Note: the PDK is modified. The flow below ran on ASAP7 with modified .lib files, in which the cells' delays, pin capacitances and power were randomly rescaled. The results are therefore not those of the original ASAP7. The other PDK files (.lef, .gds, wire RC) are unchanged.

`src/rtl/pipe_stage_reg.sv`:
```
`default_nettype none
// ============================================================================
// Module   : pipe_stage_reg
// Brief    : Valid/ready pipeline-stage register with flush, optional skid
//            entry and saturating stall-cycle counter.
// Revision : 1.0
// ============================================================================
module pipe_stage_reg #(
  parameter int CTRL_W  = 8,
  parameter int DATA_W  = 128,
  parameter int SKID    = 1,
  parameter int STALL_W = 16
) (
  input  logic               clk,
  input  logic               reset_n,
  input  logic               flush,
  input  logic               in_valid,
  output logic               in_ready,
  input  logic [CTRL_W-1:0]  in_ctrl,
  input  logic [DATA_W-1:0]  in_data,
  output logic               out_valid,
  input  logic               out_ready,
  output logic [CTRL_W-1:0]  out_ctrl,
  output logic [DATA_W-1:0]  out_data,
  input  logic               clr_stats,
  output logic [STALL_W-1:0] stall_cnt
);

  localparam logic [1:0] c_st_empty = 2'd0;
  localparam logic [1:0] c_st_full  = 2'd1;
  localparam logic [1:0] c_st_both  = 2'd2;
  localparam logic [STALL_W-1:0] c_stall_max = '1;

  logic [1:0]         r_state;
  logic [1:0]         w_state_nxt;
  logic [CTRL_W-1:0]  r_main_ctrl;
  logic [DATA_W-1:0]  r_main_data;
  logic [CTRL_W-1:0]  w_skid_ctrl;
  logic [DATA_W-1:0]  w_skid_data;
  logic [STALL_W-1:0] r_stall_cnt;
  logic               w_out_valid;
  logic               w_in_ready;
  logic               w_in_xfer;
  logic               w_load_main_in;
  logic               w_load_main_skid;
  logic               w_load_skid;

  assign w_out_valid = (r_state != c_st_empty);
  assign w_in_xfer   = in_valid & w_in_ready;

  generate
    if (SKID != 0) begin : g_skid
      logic              r_in_ready;
      logic [CTRL_W-1:0] r_skid_ctrl;
      logic [DATA_W-1:0] r_skid_data;

      // in_ready is registered so the upstream ready path starts at a flop
      always_ff @(posedge clk or negedge reset_n) begin
        if (!reset_n) begin
          r_in_ready  <= 1'b1;
          r_skid_ctrl <= '0;
          r_skid_data <= '0;
        end else begin
          r_in_ready <= (w_state_nxt != c_st_both);
          if (w_load_skid) begin
            r_skid_ctrl <= in_ctrl;
            r_skid_data <= in_data;
          end
        end
      end

      assign w_in_ready  = r_in_ready;
      assign w_skid_ctrl = r_skid_ctrl;
      assign w_skid_data = r_skid_data;
    end else begin : g_no_skid
      assign w_in_ready  = !w_out_valid | out_ready;
      assign w_skid_ctrl = '0;
      assign w_skid_data = '0;
    end
  endgenerate

  always_ff @(posedge clk or negedge reset_n) begin
    if (!reset_n) begin
      r_state <= c_st_empty;
    end else begin
      r_state <= w_state_nxt;
    end
  end

  always_comb begin
    w_state_nxt      = r_state;
    w_load_main_in   = 1'b0;
    w_load_main_skid = 1'b0;
    w_load_skid      = 1'b0;
    if (flush) begin
      w_state_nxt = c_st_empty;
    end else begin
      case (r_state)
        c_st_empty: begin
          if (w_in_xfer) begin
            w_state_nxt    = c_st_full;
            w_load_main_in = 1'b1;
          end
        end
        c_st_full: begin
          if (w_in_xfer && out_ready) begin
            w_load_main_in = 1'b1;
          end else if (w_in_xfer) begin
            // only reachable with the skid entry present
            w_state_nxt = c_st_both;
            w_load_skid = 1'b1;
          end else if (out_ready) begin
            w_state_nxt = c_st_empty;
          end
        end
        c_st_both: begin
          if (out_ready) begin
            w_state_nxt      = c_st_full;
            w_load_main_skid = 1'b1;
          end
        end
        default: w_state_nxt = c_st_empty;
      endcase
    end
  end

  always_comb begin
    out_valid = w_out_valid;
    out_ctrl  = w_out_valid ? r_main_ctrl : '0;
    out_data  = r_main_data;
    in_ready  = w_in_ready;
    stall_cnt = r_stall_cnt;
  end

  always_ff @(posedge clk or negedge reset_n) begin
    if (!reset_n) begin
      r_main_ctrl <= '0;
      r_main_data <= '0;
    end else if (w_load_main_in) begin
      r_main_ctrl <= in_ctrl;
      r_main_data <= in_data;
    end else if (w_load_main_skid) begin
      r_main_ctrl <= w_skid_ctrl;
      r_main_data <= w_skid_data;
    end
  end

  always_ff @(posedge clk or negedge reset_n) begin
    if (!reset_n) begin
      r_stall_cnt <= '0;
    end else if (clr_stats) begin
      r_stall_cnt <= '0;
    end else if (w_out_valid && !out_ready && (r_stall_cnt != c_stall_max)) begin
      r_stall_cnt <= r_stall_cnt + 1'b1;
    end
  end

endmodule
`default_nettype wire

```
`config.mk`:
```
export PLATFORM = asap7
export DESIGN_NAME = pipe_stage_reg
export DESIGN_NICKNAME = d
export VERILOG_FILES = /design/src/rtl/pipe_stage_reg.sv
export SDC_FILE = /design/constraint.sdc
export NUM_CORES = 1
export LEC_CHECK = 0
export ABC_AREA = 1
export BUFFER_PORTS_ARGS = -buffer_cell BUFx4_ASAP7_75t_R
export CAP_MARGIN = 20
export CORE_ASPECT_RATIO = 1.2
export CORE_MARGIN = 1.5
export CORE_UTILIZATION = 40
export CORNER = WC
export CTS_CLUSTER_SIZE = 28
export DETAILED_ROUTE_END_ITERATION = 8
export HOLD_SLACK_MARGIN = 15.0
export PLACE_DENSITY = 0.68
export SYNTH_ARGS = -nofsm -noshare
export SYNTH_HDL_FRONTEND = slang
export SYNTH_SLANG_ARGS = --single-unit
export WC_NLDM_LIB_FILES = /design/modified/asap7sc7p5t_AO_RVT_SS_nldm_211120.lib /design/modified/asap7sc7p5t_INVBUF_RVT_SS_nldm_220122.lib /design/modified/asap7sc7p5t_OA_RVT_SS_nldm_211120.lib /design/modified/asap7sc7p5t_SIMPLE_RVT_SS_nldm_211120.lib /design/modified/asap7sc7p5t_SEQ_RVT_SS_nldm_220123.lib
```
`constraint.sdc`:
```
# times in ps, capacitances in fF
create_clock -name clk -period 1010 [get_ports clk]
set_clock_uncertainty 10 [all_clocks]
set_input_delay 101 -clock clk [delete_from_list [all_inputs] [get_ports clk]]
set_output_delay 101 -clock clk [all_outputs]
set_load 10 [all_outputs]
```
`asap7_excerpts/config.mk`:
```
# From asap7/config.mk (excerpt)
# A value set with ?= is a default, which the design's own settings replace.
export DONT_USE_CELLS          = *x1p*_ASAP7* *xp*_ASAP7*
export DONT_USE_CELLS          += SDF* ICG*
export MIN_ROUTING_LAYER       ?= M2
export MIN_CLK_ROUTING_LAYER   ?= M4
export MAX_ROUTING_LAYER       ?= M7
```
`asap7_excerpts/tech.lef`:
```
# From asap7/lef/asap7_tech_1x_201209.lef (excerpt)
LAYER M1
  TYPE ROUTING ;
  DIRECTION VERTICAL ;
  PITCH 0.036 ;
  WIDTH 0.018 ;
END M1
LAYER M2
  TYPE ROUTING ;
  DIRECTION HORIZONTAL ;
  WIDTH 0.018 ;
  PITCH 0.045 0.036 ;
END M2
LAYER M3
  TYPE ROUTING ;
  DIRECTION VERTICAL ;
  PITCH 0.036 ;
  WIDTH 0.018 ;
END M3
LAYER M4
  TYPE ROUTING ;
  DIRECTION HORIZONTAL ;
  PITCH 0.048 ;
  WIDTH 0.024 ;
END M4
LAYER M5
  TYPE ROUTING ;
  DIRECTION VERTICAL ;
  PITCH 0.048 ;
  WIDTH 0.024 ;
END M5
LAYER M6
  TYPE ROUTING ;
  DIRECTION HORIZONTAL ;
  PITCH 0.064 ;
  WIDTH 0.032 ;
END M6
LAYER M7
  TYPE ROUTING ;
  DIRECTION VERTICAL ;
  PITCH 0.064 ;
  WIDTH 0.032 ;
  TYPE ROUTING ;
  DIRECTION VERTICAL ;
END M7
# From asap7/lef/asap7sc7p5t_28_R_1x_220121a.lef (excerpt)
SITE asap7sc7p5t
  CLASS CORE ;
  SIZE 0.054 BY 0.270 ;
END asap7sc7p5t
```
`asap7_excerpts/setRC.tcl`:
```
# From asap7/setRC.tcl (excerpt)
# kohm/um and fF/um, for estimates until the routed wires are extracted.
set_layer_rc -layer M2 -resistance 4.62311E-02 -capacitance 1.84542E-01
set_layer_rc -layer M3 -resistance 3.63251E-02 -capacitance 1.53955E-01
set_layer_rc -layer M4 -resistance 2.03083E-02 -capacitance 1.89434E-01
set_layer_rc -layer M5 -resistance 1.93005E-02 -capacitance 1.71593E-01
set_layer_rc -layer M6 -resistance 1.18619E-02 -capacitance 1.76146E-01
set_layer_rc -layer M7 -resistance 1.25311E-02 -capacitance 1.47030E-01
set_wire_rc -signal -resistance 3.23151E-02 -capacitance 1.73323E-01
set_wire_rc -clock -resistance 5.13971E-02 -capacitance 1.44549E-01
```
`asap7_excerpts/modified/cells.lib`:
```
/* modified .lib (not the original values) */
/* Excerpt of the modified library that the flow read. Cells: for some kinds of gate, the type with
   the most instances after synthesis (run 1). It also covers part of the worst setup path after
   layout (run 1). Some of that path's arcs have their delay table, with only the index points near
   the path's slews and loads. Where several tables fit an arc's edges, the slowest sets its delay;
   tables that set no delay on this path are left out. The other tables are samples, cut to their
   first index points. Units and nominal conditions, the same in each file, are given once.
   Everything else is left out. */
/* /design/modified/asap7sc7p5t_AO_RVT_SS_nldm_211120.lib (modified) */
library (asap7sc7p5t_AO_RVT_SS_nldm_211120) {
  delay_model : table_lookup;
  capacitive_load_unit (1,ff);
  leakage_power_unit : "1pW";
  time_unit : "1ps";
  voltage_unit : "1V";
  nom_voltage : 0.63;
  lu_table_template (delay_template_7x7_x1) {
    variable_1 : input_net_transition;
    variable_2 : total_output_net_capacitance;
  }
  cell (AO21x1_ASAP7_75t_R) {
    area : 0.08748;
    leakage_power () {
      value : 2249.75;
    }
    pin (Y) {
      direction : output;
      function : "(A1 * A2) + (B)";
      max_capacitance : 46.08;
    }
    pin (A1) {
      direction : input;
      capacitance : 0.493926;
    }
    pin (A2) {
      direction : input;
      capacitance : 0.507122;
    }
    pin (B) {
      direction : input;
      capacitance : 0.507975;
    }
  }
  cell (AOI22x1_ASAP7_75t_R) {
    area : 0.1458;
    pin (Y) {
      direction : output;
      function : "(!A1 * !B1) + (!A1 * !B2) + (!A2 * !B1) + (!A2 * !B2)";
      max_capacitance : 46.08;
      timing () {
        related_pin : "B1";
        timing_sense : negative_unate;
        timing_type : combinational;
        when : "(!A1 * !A2 * B2)";
        cell_fall (delay_template_7x7_x1) {
          index_1 ("20, 40, 80");
          index_2 ("0.72, 1.44, 2.88");
          values ( \
            "16.5491, 19.7326, 26.0218", \
            "20.7705, 24.5152, 31.329", \
            "26.9535, 31.7801, 39.7802" \
          );
        }
      }
    }
    pin (A1) {
      direction : input;
      capacitance : 0.94815;
    }
    pin (A2) {
      direction : input;
      capacitance : 1.07721;
    }
    pin (B1) {
      direction : input;
      capacitance : 0.865083;
    }
    pin (B2) {
      direction : input;
      capacitance : 0.996816;
    }
  }
}
/* /design/modified/asap7sc7p5t_INVBUF_RVT_SS_nldm_220122.lib (modified) */
library (asap7sc7p5t_INVBUF_RVT_SS_nldm_211120) {
  lu_table_template (delay_template_7x7_x1) {
    variable_1 : input_net_transition;
    variable_2 : total_output_net_capacitance;
  }
  power_lut_template (power_template_7x7_x1) {
    variable_1 : input_transition_time;
    variable_2 : total_output_net_capacitance;
  }
  cell (BUFx2_ASAP7_75t_R) {
    area : 0.0729;
    leakage_power () {
      value : 2942;
    }
    pin (Y) {
      direction : output;
      function : "A";
      max_capacitance : 92.16;
    }
    pin (A) {
      direction : input;
      capacitance : 0.59767;
    }
  }
  cell (BUFx5_ASAP7_75t_R) {
    area : 0.11664;
    pin (Y) {
      direction : output;
      function : "A";
      max_capacitance : 184.32;
      timing () {
        related_pin : "A";
        timing_sense : positive_unate;
        timing_type : combinational;
        cell_rise (delay_template_7x7_x1) {
          index_1 ("40, 80, 160");
          index_2 ("46.08, 92.16, 184.32");
          values ( \
            "77.7343, 124.118, 216.831", \
            "87.4349, 133.773, 226.471", \
            "101.253, 147.708, 240.242" \
          );
        }
      }
    }
    pin (A) {
      direction : input;
      capacitance : 0.693267;
    }
  }
  cell (INVx1_ASAP7_75t_R) {
    area : 0.04374;
    leakage_power () {
      value : 869.804;
    }
    pin (Y) {
      direction : output;
      function : "!A";
      max_capacitance : 46.08;
      timing () {
        related_pin : "A";
        timing_sense : negative_unate;
        timing_type : combinational;
        cell_rise (delay_template_7x7_x1) {
          index_1 ("5, 10");
          index_2 ("0.72, 1.44, 2.88");
          values ( \
            "9.73731, 14.3308, 23.4011", \
            "11.4714, 16.0966, 25.1773" \
          );
        }
      }
      internal_power () {
        related_pin : "A";
        rise_power (power_template_7x7_x1) {
          index_1 ("5, 10");
          index_2 ("0.72, 1.44");
          values ( \
            "0.0594446, 0.0603623", \
            "0.0577453, 0.0590533" \
          );
        }
      }
    }
    pin (A) {
      direction : input;
      capacitance : 0.665581;
    }
  }
}
/* /design/modified/asap7sc7p5t_OA_RVT_SS_nldm_211120.lib (modified) */
library (asap7sc7p5t_OA_RVT_SS_nldm_211120) {
  lu_table_template (delay_template_7x7_x1) {
    variable_1 : input_net_transition;
    variable_2 : total_output_net_capacitance;
  }
  power_lut_template (power_template_7x7_x1) {
    variable_1 : input_transition_time;
    variable_2 : total_output_net_capacitance;
  }
  cell (OA21x2_ASAP7_75t_R) {
    area : 0.10206;
    leakage_power () {
      value : 3194.47;
    }
    pin (Y) {
      direction : output;
      function : "(A1 * B) + (A2 * B)";
      max_capacitance : 92.16;
      timing () {
        related_pin : "B";
        timing_sense : positive_unate;
        timing_type : combinational;
        when : "(A1 * !A2)";
        cell_rise (delay_template_7x7_x1) {
          index_1 ("160, 320");
          index_2 ("1.44, 2.88, 5.76");
          values ( \
            "61.6697, 68.0258, 78.7355", \
            "79.4335, 86.3235, 97.523" \
          );
        }
      }
      internal_power () {
        related_pin : "B";
        when : "(!A1 * A2)";
        rise_power (power_template_7x7_x1) {
          index_1 ("5, 10");
          index_2 ("1.44, 2.88");
          values ( \
            "0.125265, 0.130768", \
            "0.123512, 0.128821" \
          );
        }
      }
    }
    pin (A1) {
      direction : input;
      capacitance : 0.497615;
    }
    pin (A2) {
      direction : input;
      capacitance : 0.526636;
    }
    pin (B) {
      direction : input;
      capacitance : 0.51566;
    }
  }
}
/* /design/modified/asap7sc7p5t_SIMPLE_RVT_SS_nldm_211120.lib (modified) */
library (asap7sc7p5t_SIMPLE_RVT_SS_nldm_211120) {
  lu_table_template (delay_template_7x7_x1) {
    variable_1 : input_net_transition;
    variable_2 : total_output_net_capacitance;
  }
  cell (AND2x2_ASAP7_75t_R) {
    area : 0.08748;
    leakage_power () {
      value : 2190.71;
    }
    pin (Y) {
      direction : output;
      function : "(A * B)";
      max_capacitance : 92.16;
      timing () {
        related_pin : "A";
        timing_sense : positive_unate;
        timing_type : combinational;
        cell_rise (delay_template_7x7_x1) {
          index_1 ("5, 10, 20");
          index_2 ("1.44, 2.88");
          values ( \
            "20.3988, 24.4889", \
            "21.4267, 25.5149", \
            "23.3151, 27.3905" \
          );
        }
      }
    }
    pin (A) {
      direction : input;
      capacitance : 0.536995;
    }
    pin (B) {
      direction : input;
      capacitance : 0.588466;
    }
  }
  cell (NAND2x1_ASAP7_75t_R) {
    area : 0.08748;
    leakage_power () {
      value : 1142.29;
    }
    pin (Y) {
      direction : output;
      function : "(!A) + (!B)";
      max_capacitance : 46.08;
      timing () {
        related_pin : "B";
        timing_sense : negative_unate;
        timing_type : combinational;
        cell_rise (delay_template_7x7_x1) {
          index_1 ("20, 40");
          index_2 ("2.88, 5.76, 11.52, 23.04");
          values ( \
            "40.471, 64.208, 111.044, 204.532", \
            "49.8126, 73.4419, 120.152, 213.782" \
          );
        }
      }
    }
    pin (A) {
      direction : input;
      capacitance : 1.23012;
    }
    pin (B) {
      direction : input;
      capacitance : 1.22951;
    }
  }
  cell (NOR2x1_ASAP7_75t_R) {
    area : 0.08748;
    leakage_power () {
      value : 1190.23;
    }
    pin (Y) {
      direction : output;
      function : "(!A * !B)";
      max_capacitance : 46.08;
      timing () {
        related_pin : "A";
        timing_sense : negative_unate;
        timing_type : combinational;
        cell_rise (delay_template_7x7_x1) {
          index_1 ("5, 10");
          index_2 ("0.72, 1.44");
          values ( \
            "12.8291, 17.1072", \
            "14.3307, 18.6405" \
          );
        }
      }
    }
    pin (A) {
      direction : input;
      capacitance : 1.16585;
    }
    pin (B) {
      direction : input;
      capacitance : 1.18501;
    }
  }
  cell (TIEHIx1_ASAP7_75t_R) {
    area : 0.04374;
    leakage_power () {
      value : 1.91848;
    }
    pin (H) {
      direction : output;
      function : "1";
    }
  }
  cell (XOR2x2_ASAP7_75t_R) {
    area : 0.16038;
    leakage_power () {
      value : 4180.24;
    }
    pin (Y) {
      direction : output;
      function : "(A * !B) + (!A * B)";
      max_capacitance : 92.16;
      timing () {
        related_pin : "A";
        timing_sense : positive_unate;
        timing_type : combinational;
        when : "!B";
        cell_rise (delay_template_7x7_x1) {
          index_1 ("5, 10");
          index_2 ("1.44, 2.88");
          values ( \
            "45.0313, 53.3546", \
            "47.0169, 55.3224" \
          );
        }
      }
    }
    pin (A) {
      direction : input;
      capacitance : 1.16921;
    }
    pin (B) {
      direction : input;
      capacitance : 1.2436;
    }
  }
}
/* /design/modified/asap7sc7p5t_SEQ_RVT_SS_nldm_220123.lib (modified) */
library (asap7sc7p5t_SEQ_RVT_SS_nldm_220123) {
  lu_table_template (delay_template_7x7) {
    variable_1 : input_net_transition;
    variable_2 : total_output_net_capacitance;
  }
  power_lut_template (passive_power_template_7x1) {
    variable_1 : input_transition_time;
  }
  cell (DFFASRHQNx1_ASAP7_75t_R) {
    area : 0.37908;
    leakage_power () {
      value : 6887.55;
    }
    pin (QN) {
      direction : output;
      function : "IQN";
      max_capacitance : 46.08;
      timing () {
        related_pin : "CLK";
        timing_sense : non_unate;
        timing_type : rising_edge;
        cell_fall (delay_template_7x7) {
          index_1 ("10, 20, 40");
          index_2 ("1.44, 2.88, 5.76");
          values ( \
            "73.2413, 84.6, 101.029", \
            "76.1838, 87.5464, 103.982", \
            "81.7072, 93.0776, 109.502" \
          );
        }
      }
    }
    pin (CLK) {
      direction : input;
      capacitance : 0.403603;
      internal_power () {
        when : "(!D * !RESETN * !SETN * !QN)";
        rise_power (passive_power_template_7x1) {
          index_1 ("5, 10");
          values ( \
            "0.2059, 0.204375" \
          );
        }
      }
    }
    pin (D) {
      direction : input;
      capacitance : 0.490864;
    }
    pin (RESETN) {
      direction : input;
      capacitance : 0.654743;
    }
    pin (SETN) {
      direction : input;
      capacitance : 0.954561;
    }
    ff (IQN,IQNN) {
      clear : "!SETN";
      clocked_on : "CLK";
      next_state : "!D";
      preset : "!RESETN";
    }
  }
}
```
(results with the modified .lib)
After elaboration in Yosys (flattened, before gate mapping)
Index checks and enable logic that the tools add are counted.
W data, S select, Z words.

word-level totals
  register bits after elaboration = 291
  input bits = 142
  word-level logic and storage cells = 45

cells by class
  add/sub/neg operators = 1
  equal/unequal tests = 4
  multiplexer cells = 24
  bitwise operators = 1
  reductions and logical operators = 8

operators by type and width
  kind                     number
  $mux W128                2
  $mux W16                 2
  $mux W8                  3
  $add A16 B1 Y16 const B  1
  $ne A16 B16 Y1 const B   1
  $mux W2                  6
  $mux W1                  9
  $pmux W2 S3              1
  $reduce_bool A2 Y1       3
  $logic_and A1 B1 Y1      3
  $eq A2 B1 Y1 const B     1
  $eq A2 B2 Y1 const B     1
  $logic_not A2 Y1         1
  $ne A2 B2 Y1 const B     1
  $pmux W1 S2              1
  $and A1 B1 Y1            1
  $logic_not A1 Y1         1

Logic depth before layout (Yosys ltp)
Gate-level depths: netlist (run 1).

  depth after elaboration = 6
  gate-level depth with buffers = 9

Worst setup path before layout (run 1)
OpenSTA, ideal clock, no wires.

  kind = reg-to-reg
  start = reg r_stall_cnt[1] (netlist: stall_cnt[1])
  end = reg r_stall_cnt[7] (netlist: stall_cnt[7])
  data arrival time = 341.8 ps
  required time = 969.5 ps
  path slack = 627.7 ps
  cell stages (with the launch flop) = 7
  path buffers = 0
  clock period less this slack = 382.3 ps
  path through = DFFASRHQNx1 INVx1 AND3x1 AND2x2 OAI21x1 AO21x1 AOI21x1

on the way
  longest elaborated chain between the ends = 3
  elaborated cells between the ends (all ways) = 6

RTL lines
  what                                                      line      source
  start: declaration                                        40        logic [STALL_W-1:0] r_stall_cnt;
  start signal: assignment                                  154       r_stall_cnt <= r_stall_cnt + 1'b1;
  $add A16 B1 Y16 / $ne A16 B16 Y1 (equally long branches)  154, 153
  $mux W16 / $logic_and A1 B1 Y1 (equally long branches)    153       end else if (w_out_valid && !out_ready && (r_stall_cnt != c_stall_max)) begin
  $mux W16 / $reduce_bool A2 Y1 (equally long branches)     --

Parallel ways exist; a longest one is shown, timed or not. The select of a mux whose other input is x is not followed.
A chain may end at the register's enable or synchronous reset.

Final worst setup path (run 1)
  start = reg r_state[0]
  end = reg r_main_data[55] (netlist: out_data[55])

on the way
  longest elaborated chain between the ends = 4
  elaborated cells between the ends (all ways) = 9

RTL lines
  what                                                    line  source
  start: declaration                                      34    logic [1:0] r_state;
  start signal: assignment                                84    r_state <= c_st_empty;
  start signal: assignment                                86    r_state <= w_state_nxt;
  $eq A2 B1 Y1, or another cell as far along              98    case (r_state)
  $pmux W1 S2 / $mux W1 (equally long branches)           98
  $mux W1                                                 95    if (flush) begin
  $mux W128 / $reduce_bool A2 Y1 (equally long branches)  --
  end signal: assignment                                  141   r_main_data <= in_data;
  end signal: assignment                                  144   r_main_data <= w_skid_data;
  end: declaration                                        37    logic [DATA_W-1:0] r_main_data;

Parallel ways exist; a longest one is shown, timed or not.

Cells and area after synthesis (run 1), for the excerpt's cell types
cells by type
  library cell      number  area (µm²)
  INVx1             561     24.538
  DFFASRHQNx1       291     110.312
  NOR2x1            165     14.434
  AND2x2            160     13.997
  OA21x2            143     14.595
  AO21x1            142     12.422
  AOI22x1           136     19.829
  BUFx2             72      5.249
  XOR2x2            3       0.481
  NAND2x1           1       0.087
  TIEHIx1           1       0.044
  other types (17)  79      8.558
  all cells         1754    224.547

Cell delays on the worst setup path of the routed design (run 1)
Extracted parasitics: loads include the wires, and delays are computed at the effective capacitance, not at the whole load.

start of the path
  kind = reg-to-reg
  launch clock arrival = 95.2 ps

arc by arc
  library cell  timing arc  edges       wire delay to the input (ps)  input slew (ps)  fanout  load (fF)  cell delay (ps)  arrival at the output (ps)
  DFFASRHQNx1   CLK->QN     rise->fall  0.0                           18.0             4       3.18       88.6             183.8
  OA21x2        A1->Y       fall->fall  0.1                           50.9             2       2.01       49.7             233.7
  NAND2x1       B->Y        fall->rise  0.2                           21.9             2       7.50       79.1             312.9
  BUFx5         A->Y        rise->rise  0.2                           153.2            92      69.70      105.9            418.9
  BUFx2         A->Y        rise->rise  27.1                          198.1            45      33.34      123.8            569.8
  OA21x2        B->Y        rise->rise  19.0                          213.4            1       1.13       66.2             655.0
  AOI22x1       B1->Y       rise->fall  0.1                           25.6             1       0.60       17.2             672.3

at the end point
  data arrival time = 672.4 ps
  required time = 1080.7 ps
  path slack = 408.4 ps

(results with the modified .lib)
==> results.md, run 1 <==
* Status: completed
* Most used cell, CP: OA21x2
* Skew-Pair Late Insertion Delay at 95 ps
* Slew @ Worst Pin at 300 ps
* Post-synthesis compound-gate area fraction at between 20 and 25%
* Vias in the first global route at around 15k
* Root buf cell: BUFx8
* DIE WIDTH at between 20 and 25 um
* Area Overhead vs Synth at 22.0%
* Post-CTS setup buffer count at 0
* Worst stage delay on the critical path at roughly 120 ps
* Vias per std cell at 6.30
* Top routing layer used: M5
* Total GRT Usage at 8.34%
* MaxCap Viol Count at 0
* H-tree depth at 1
* Slew Limit Fails at 0
* Multi-input logic area at between 80 and 90 um2
* Most frequent cells in the layout: INVx1, BUFx4, DFFASRHQNx1, TIEHIx1, NOR2x1
* Crit path DAT at around 670 ps
* Vias post-DR at 15.6k
* Nets@finish at 2423
* Warnings, synthesis at 1
* Setup_tns at 0 ps
* Largest family of logic cells by synthesized area: compound AO/OA/AOI/OAI gates
* Leak at 3860 nW
* Crit Path Category: reg2reg
* RSZ-0062 raised after global routing: no
* Largest net degree at the start of global routing at approximately 150
* Fin crit share at 59.6%
* Worst-path maximum fanout at between 90 and 100
* Final setup viols at 0
* Antenna viol nets, final at 0
* DR WL/cell at ~2.0 um
* Top delay family on crit path: buffers and inverters
* Pre-antenna DRT Iters at 4
* DR iter-0 viols at 401
* Detailed placement HPWL at 3490 um
* M3 WL at around 2400 um
* Port-buffer cells at 295
* Power Density at between 3000 and 4000 nW/um2
* Remaining Overflow, GRT at 0
* CP cell instances: OA21x2 > NAND2x1 > BUFx5 > BUFx2 > OA21x2 > AOI22x1
* Die area at 713 um2
* Wl on M2 at ~1900 um
* Clock Path Buffers at 3
* Cell Rows at between 90 and 100
* Placed cell areas at 267 um2
* Max_slew headroom at a little over 6%
* Worst path slowest cell: BUFx2
* Filler cell count at 2809
* Commonest non-fill, non-tap cell in the layout: INVx1
* DIE HEIGHT at 29.0 um
* Power, Total at approximately 0.86 mW
* Reg area at 110 um2
* Avg Cell Area, Syn at 0.128 um2
* DRT Wirelength at 5030 um
* Share of cells above drive strength 1 at between 20 and 30%
* Starting Density at 40.5%
* M4 WL post-DR at approximately 520 um
* Clock sinks at a little under 300
* First-pass GRT wire length at just under 8000 um
* Syn Inst Count at 1754
* Reg clk slew, reported paths at a little over 20 ps
* CP Capture Type: register
* Worst Path Required at between 1000 and 1500 ps
* N_diodes at 0
* RePlAce Congestion at ~0.55
* CTS Buf Count at 16
* Total I/O pin count at 296
* #FFs+latches synth at between 200 and 300
* DRC Markers at 0
* Min cycle time layout at 602 ps
* Core area at about 550 um2
* R2r setup slk at 408 ps
* CTS tree: done
* Peak supply drop at between 1.5 and 2 mV
* Post-route cell area at 274 um2
* Startpoint types: register
* Distinct cells, synth at 28
* Fmax at about 1700 MHz
* Xor and xnor fraction of the mapped netlist area at less than 1%
* HP Class: in2async
* Final hold violation count at 0
* Post-synthesis adder-cell area fraction at 0%
* Post-synthesis simple-gate area fraction at roughly 14%
* Post-Syn Area at between 200 and 250 um2
* CP Buf/Inv Count at 2
* Register area share after synthesis at approximately half
-- kinds of logic (layout without fill, tap and decap cells) --
kind of cell           after synthesis  after routing
flip-flops                         291            291
AND/OR/NAND/NOR                    351            351
buffers and inverters              662            909
AO/OA/AOI/OAI                      446            446
other                                1            291
XOR/XNOR                             3              3
-- layout make-up --
type                            instances  area share, %
Clock buffer                           19           1.89
Clock inverter                          9          0.224
Inverter                              568           9.16
Multi-Input combinational cell        800           29.8
Sequential cell                       291           40.3
Tap cell                              190           2.02
Tie cell                              291           4.65
Timing Repair Buffer                  313           12.0
-- report_power, final --
group          switching, mW  internal, mW
sequential            0.0507         0.322
clock                 0.0924        0.0822
combinational          0.193         0.119
total                  0.336         0.523
-- sequential cells by signal, indices dropped and copies added, names as in the netlist --
register,count
r_main_ctrl,8
stall_cnt,16
in_ready,1
g_skid.r_skid_ctrl,8
out_data,128
g_skid.r_skid_data,128
r_state,2
-- layer usage --
layer | vias to the layer above | track usage (%)
M5 | 0 | 2.04
M3 | 868 | 16.4
M7 | - | 0
M6 | 0 | 0
M1 | 5977 | -
M4 | 163 | 2.73
M2 | 8619 | 19.7
-- synth_stat cells --
master | number | area, um2
AND2x2 | 160 | 14.0
AND2x4 | 3 | 0.437
AND3x1 | 16 | 1.40
AND4x1 | 1 | 0.102
AND5x1 | 1 | 0.117
AO21x1 | 142 | 12.4
AO31x2 | 1 | 0.233
AOI211x1 | 1 | 0.175
AOI21x1 | 8 | 0.933
AOI22x1 | 136 | 19.8
BUFx12f | 1 | 0.262
BUFx2 | 72 | 5.25
BUFx3 | 15 | 1.31
BUFx4f | 4 | 0.467
BUFx6f | 2 | 0.292
DFFASRHQNx1 | 291 | 110
INVx1 | 561 | 24.5
INVx2 | 5 | 0.292
INVx3 | 1 | 0.0729
INVx5 | 1 | 0.102
NAND2x1 | 1 | 0.0875
NOR2x1 | 165 | 14.4
NOR2x2 | 2 | 0.292
NOR3x1 | 2 | 0.321
OA21x2 | 143 | 14.6
OAI21x1 | 15 | 1.75
TIEHIx1 | 1 | 0.0437
XOR2x2 | 3 | 0.481
-- per-stage QoR --
stage               std cells  util (%)  hold WS, ps  setup WS (ps)
CTS                      2478      49.3         23.1            421
global placement         2450      48.2         87.6            383
finish                   2481      49.4         18.7            408
detailed placement       2450      48.2         87.1            382
global route             2481      49.4         18.3            397
floorplan                2044         -         56.7            628
-- repair_timing --
action                                 in CTS  in global routing
gates resized for setup                     0                  0
endpoints found under the hold margin       0                 55
hold buffers                                0                  1
-- final timing paths --
| check | from | to | cells after the start |
|---|---|---|---|
| setup / recovery | r_state[0] | out_data[55] | 6 |
| hold / removal | reset_n | g_skid.r_skid_data[57] | 2 |
| setup reg to reg | r_state[0] | out_data[55] | 6 |
| hold reg to reg | g_skid.r_skid_data[94] | g_skid.r_skid_data[94] | 2 |
| max in group asynchronous | reset_n | in_ready | 4 |
| min in group clk | in_data[106] | out_data[106] | 3 |
Power figures use the tool's default switching activity.
==> inputs of run 2 (changes only) <==
Clock period 1010 ps to 623 ps, I/O delays scaled along.
(results with the modified .lib)
==> results.md, run 2 (same netlist as run 1, synthesis figures left out) <==
* Status: completed
* Power Density at roughly 4800 nW/um2
* Post-route cell area at ~300 um2
* Fin crit share at ~75%
* Crit path capture: out_data[102]
* Final setup viols at 0
* Fmax at around 2200 MHz
* DIE WIDTH at roughly 25 um
* Most frequent cells in the layout: INVx1, BUFx2, BUFx4
* Reg2reg start: r_state[0]
* Min cycle time layout at between 400 and 500 ps
* Post-CTS setup buffer count at 0
* M3 WL at 2580 um
* Slew Limit Fails at 0
* Cells after DPL at between 2k and 2.5k
* Worst-path maximum fanout at 55
* Final hold violation count at 0
* R2r setup slk at between 150 and 200 ps
* Placed cell areas at between 200 and 300 um2
* Share of cells above drive strength 1 at around 37%
* Antenna viol nets, final at 0
* Die area at ~700 um2
* Slew @ Worst Pin at between 200 and 300 ps
* Remaining Overflow, GRT at 0
* Reg clk slew, reported paths at between 15 and 20 ps
* Top routing layer used: M5
* Clock Path Buffers at 3
* Worst r2r path cells at 5
* RePlAce Congestion at 0.551
* Vias post-DR at approximately 17k
* Crit path DAT at 517 ps
* Core area at roughly 550 um2
* DRC Markers at 0
* CTS Buf Count at 16
* Core Util, Final at ~54%
* Detailed placement HPWL at around 3500 um
* Layout Cells excl Fill at roughly 2.8k
* Total I/O pin count at slightly below 300
* Max_slew headroom at between 10% and 20%
* DR WL/cell at around 1.9 um
* Worst Path Required at about 680 ps
* Total GRT Usage at under 10%
* DIE HEIGHT at between 20 and 30 um
* Skew-Pair Late Insertion Delay at approximately 98 ps
* DRT Wirelength at ~5300 um
* Port-buffer cells at just under 300
* DR iter-0 viols at between 400 and 500
* MaxCap Viol Count at 0
* Worst setup path startpoint: r_state[0]
* Area Overhead vs Synth at 32.4%
* M4 WL post-DR at roughly 540 um
* Largest net degree at the start of global routing at approximately 140
* H-tree depth at 1
* RR Endpoint: out_data[102]
* Crit Path Category: reg2reg
* Cell Rows at 95
* Vias in the first global route at 16.3k
* Starting Density at approximately two fifths
* Vias per std cell at ~6
* HP Class: in2reg
* Leak at between 4000 and 5000 nW
* Clock sinks at roughly 290
* Startpoint types: register
* First-pass GRT wire length at 8370 um
* Nets@finish at between 2k and 3k
* Wl on M2 at 1980 um
* RSZ-0062 raised after global routing: no
* Multi-input logic area at slightly above 80 um2
* N_diodes at 0
* Peak supply drop at ~3.7 mV
* Setup_tns at 0 ps
* Pre-antenna DRT Iters at 4
* Filler cell count at roughly 2.8k
* Reg area at 110 um2
* CP Capture Type: register
* Root buf cell: BUFx8
* CTS tree: done
* Commonest non-fill, non-tap cell in the layout: INVx1
[run 2: changes by cell type in the layout (fill, tap and decap cells not counted), moves of 2 or more]
cell    previous run  this run
BUFx2             10       321
BUFx3              1         6
BUFx6f             1         5
BUFx5              3         1
INVx2              9         7
[run 2: how the worst min path moves through the flow]
stage / slack, ps / end / from / cells after the start
global route: 15 / g_skid.r_skid_data[97] / in_data[97] / 3
global placement: 87 / g_skid.r_skid_ctrl[7] / g_skid.r_skid_ctrl[7] / 2
detailed placement: 87 / out_data[57] / reset_n / 1
floorplan: 18 / in_ready / reset_n / 0
CTS: 15 / g_skid.r_skid_data[27] / in_data[27] / 3
finish: 19 / g_skid.r_skid_data[100] / in_data[100] / 3
[run 2: through the flow]
| step | total power [mW] | hold slack [ps] | setup WS, ps |
|---|---|---|---|
| global route | 1.49 | 15.1 | 147 |
| detailed placement | 1.12 | 86.7 | 156 |
| global placement | 1.11 | 86.9 | 156 |
| finish | 1.44 | 18.8 | 159 |
| floorplan | 0.983 | 18.0 | 241 |
| CTS | 1.44 | 15.0 | 157 |
[run 2: per-layer routing]
metal  global-route usage [%]  vias to the layer above
M1                          -                     6610
M2                       20.1                     9339
M3                       18.1                      976
M4                       2.52                      157
M5                       1.78                        0
M6                          0                        0
M7                          0                        -
[run 2: critical path, stage by stage, from the launching register on]
cell and delay, ps:
DFFASRHQNx1 89, OA21x2 50, NAND2x1 95, INVx11 69, BUFx3 74, AOI22x1 34
[run 2: power by group]
group	total [mW]	switching, mW	leakage [nW]	internal [mW]
registers	0.606	0.0829	1270	0.522
logic	0.535	0.322	2890	0.211
clock network	0.296	0.150	200	0.146
total	1.44	0.555	4350	0.879
[run 2: cell type report]
class / count / area share (%)
tie cells: 291 / 4.28
multi-input cells: 800 / 27.5
repair buffers: 630 / 18.8
flip-flops and latches: 291 / 37.1
clock buffers: 20 / 1.89
well taps: 190 / 1.86
clock inverters: 7 / 0.181
inverters: 568 / 8.44
[run 2: repair_timing]
action | CTS | global route
hold endpoints to repair | 385 | 15
endpoints found under the setup margin | 0 | 0
hold buffers | 284 | 15
==> inputs of run 3 (changes only) <==
Clock period 623 ps to 470 ps, I/O delays scaled along.
(results with the modified .lib)
==> results.md, run 3 (same netlist as run 1, synthesis figures left out) <==
* Status: complete, but fails checks
* Failing checks: negative setup slack
* Port-buffer cells at around 300
* DR iter-0 viols at ~340
* Commonest non-fill, non-tap cell in the layout: INVx1
* Most used cell, CP: BUFx24
* Reg clk slew, reported paths at 22 ps
* Largest net degree at the start of global routing at about 140
* Filler cell count at ~2.7k
* N_diodes at 0
* Worst setup path startpoint: r_state[1]
* Detailed placement HPWL at 3630 um
* H-tree depth at 1
* Clock sinks at a little under 300
* Worst Path Required at 520 ps
* Min cycle time layout at roughly 480 ps
* Vias post-DR at approximately 18k
* Combinational share of power at between 30% and 40%
* Sequential share of power at between 40% and 50%
* CTS Buf Count at 16
* Int Power at between 1 and 1.5 mW
* Leak at around 4600 nW
* Share of cells above drive strength 1 at around 40%
* Slew Limit Fails at 0
* Sw Share at between 30% and 40%
* HP Class: in2reg
* Slew @ Worst Pin at roughly 270 ps
* Die area at approximately 710 um2
* Total GRT Usage at 9.08%
* Max_slew headroom at about 16%
* Layout Cells excl Fill at approximately 3k
* Hold Crit Start: in_data[5]
* DIE HEIGHT at 29.0 um
* Root buf cell: BUFx8
* Startpoint types: register
* CP Capture Type: register
* Switch Pwr at around 0.75 mW
* Worst-path maximum fanout at 122
* Most frequent cells in the layout: INVx1, BUFx2, BUFx4
* Final worst slack at -11.6 ps
* Remaining Overflow, GRT at 0
* DR WL/cell at approximately 1.9 um
* Worst path slowest cell: OA21x2
* Pre-antenna DRT Iters at 4
* Placed cell areas at between 200 and 300 um2
* First-pass GRT wire length at 8710 um
* Power, Total at just under 2 mW
* Vias in the first global route at between 15k and 20k
* Crit Path Category: reg2reg
* Skew-Pair Late Insertion Delay at ~98 ps
* DRT Wirelength at around 5500 um
* Final setup viols at 31
* Setup_tns at -196 ps
* Starting Density at 40.5%
* Cell Rows at 95
* Worst stage delay on the critical path at between 80 and 90 ps
* CP cell instances: INVx1 > AND2x2 > AND3x1 > BUFx24 > BUFx24 > OA21x2 > AOI22x1
* Crit path DAT at between 500 and 600 ps
* Core area at 554 um2
* Vias per std cell at slightly above 6
* RePlAce Congestion at ~0.55
* Reg2reg start: r_state[1]
* CTS tree: done
* MaxCap Viol Count at 0
* Clock Path Buffers at 3
* Fmax at 2080 MHz
* Post-route cell area at 308 um2
* DIE WIDTH at about 25 um
* Dpl ws at 55.3 ps
* Power Density at roughly 6300 nW/um2
* Antenna viol nets, final at 0
* Peak supply drop at ~4.4 mV
* Area Overhead vs Synth at 37.0%
* Total I/O pin count at 296
* Clock share of power at a little over a fifth
* Fin crit share at 102%
* Nets@finish at 2870
* Cells after DPL at ~2.5k
* RSZ-0062 raised after global routing: no
* Final hold violation count at 0
* DRC Markers at 0
-- run 3: area by class of cell --
class	instances	area, um2	area share (%)
timing repair buffer	760	65.8	21.4
inverter	568	25.1	8.16
clock inverter	8	0.933	0.303
tap	190	5.54	1.80
multi-input combinational	800	81.6	26.5
sequential	291	110	35.9
tie	291	12.7	4.14
clock buffer	20	5.63	1.83
-- run 3: power by group through the flow --
stage               Combinational (mW)  Clock (mW)  Sequential (mW)
floorplan                        0.506           0            0.796
global placement                 0.669           0            0.806
detailed placement               0.676           0            0.808
CTS                              0.725       0.410            0.802
global route                     0.759       0.425            0.811
finish                           0.726       0.405            0.802
-- run 3: path summary, 6_finish.rpt --
| kind | end | slack [ps] | cells past startpoint |
|---|---|---|---|
| max | out_data[37] | -12 | 7 |
| min in group asynchronous | in_ready | 28 | 5 |
| min | g_skid.r_skid_data[5] | 18 | 4 |
| max reg2reg | out_data[37] | -12 | 7 |
| min reg2reg | g_skid.r_skid_data[95] | 87 | 2 |
| max in group asynchronous | out_data[101] | 323 | 5 |
-- run 3: worst max-delay path, delay by kind of cell (launching register included) --
kind / cells / cell delay (ps)
AOI/OAI and AO/OA: 2 / 105
DFF: 1 / 81
and+or+nand+nor: 2 / 54
buffers and inverters: 3 / 103
-- run 3: metal layers --
metal,vias up,GRT usage [%],wire [um]
M1,6871,-,-
M4,153,2.47,563
M5,0,1.53,152
M6,0,0,0
M2,9853,20.7,1990
M3,1013,19.4,2750
M7,-,0,0
-- run 3: repair_timing --
item,in CTS,in global routing
hold endpoints to repair,382,12
setup buffers,0,1
hold buffers,408,12
setup endpoints to repair,0,7
-- run 3: stage by stage --
| step | utilization (%) | hold WS (ps) |
|---|---|---|
| final | 55.5 | 17.8 |
| after global routing | 55.5 | 14.6 |
| after CTS | 55.3 | 15.0 |
| after detailed placement | 48.7 | 71.7 |
| after global placement | 48.7 | 67.8 |
| after floorplan | - | 2.73 |
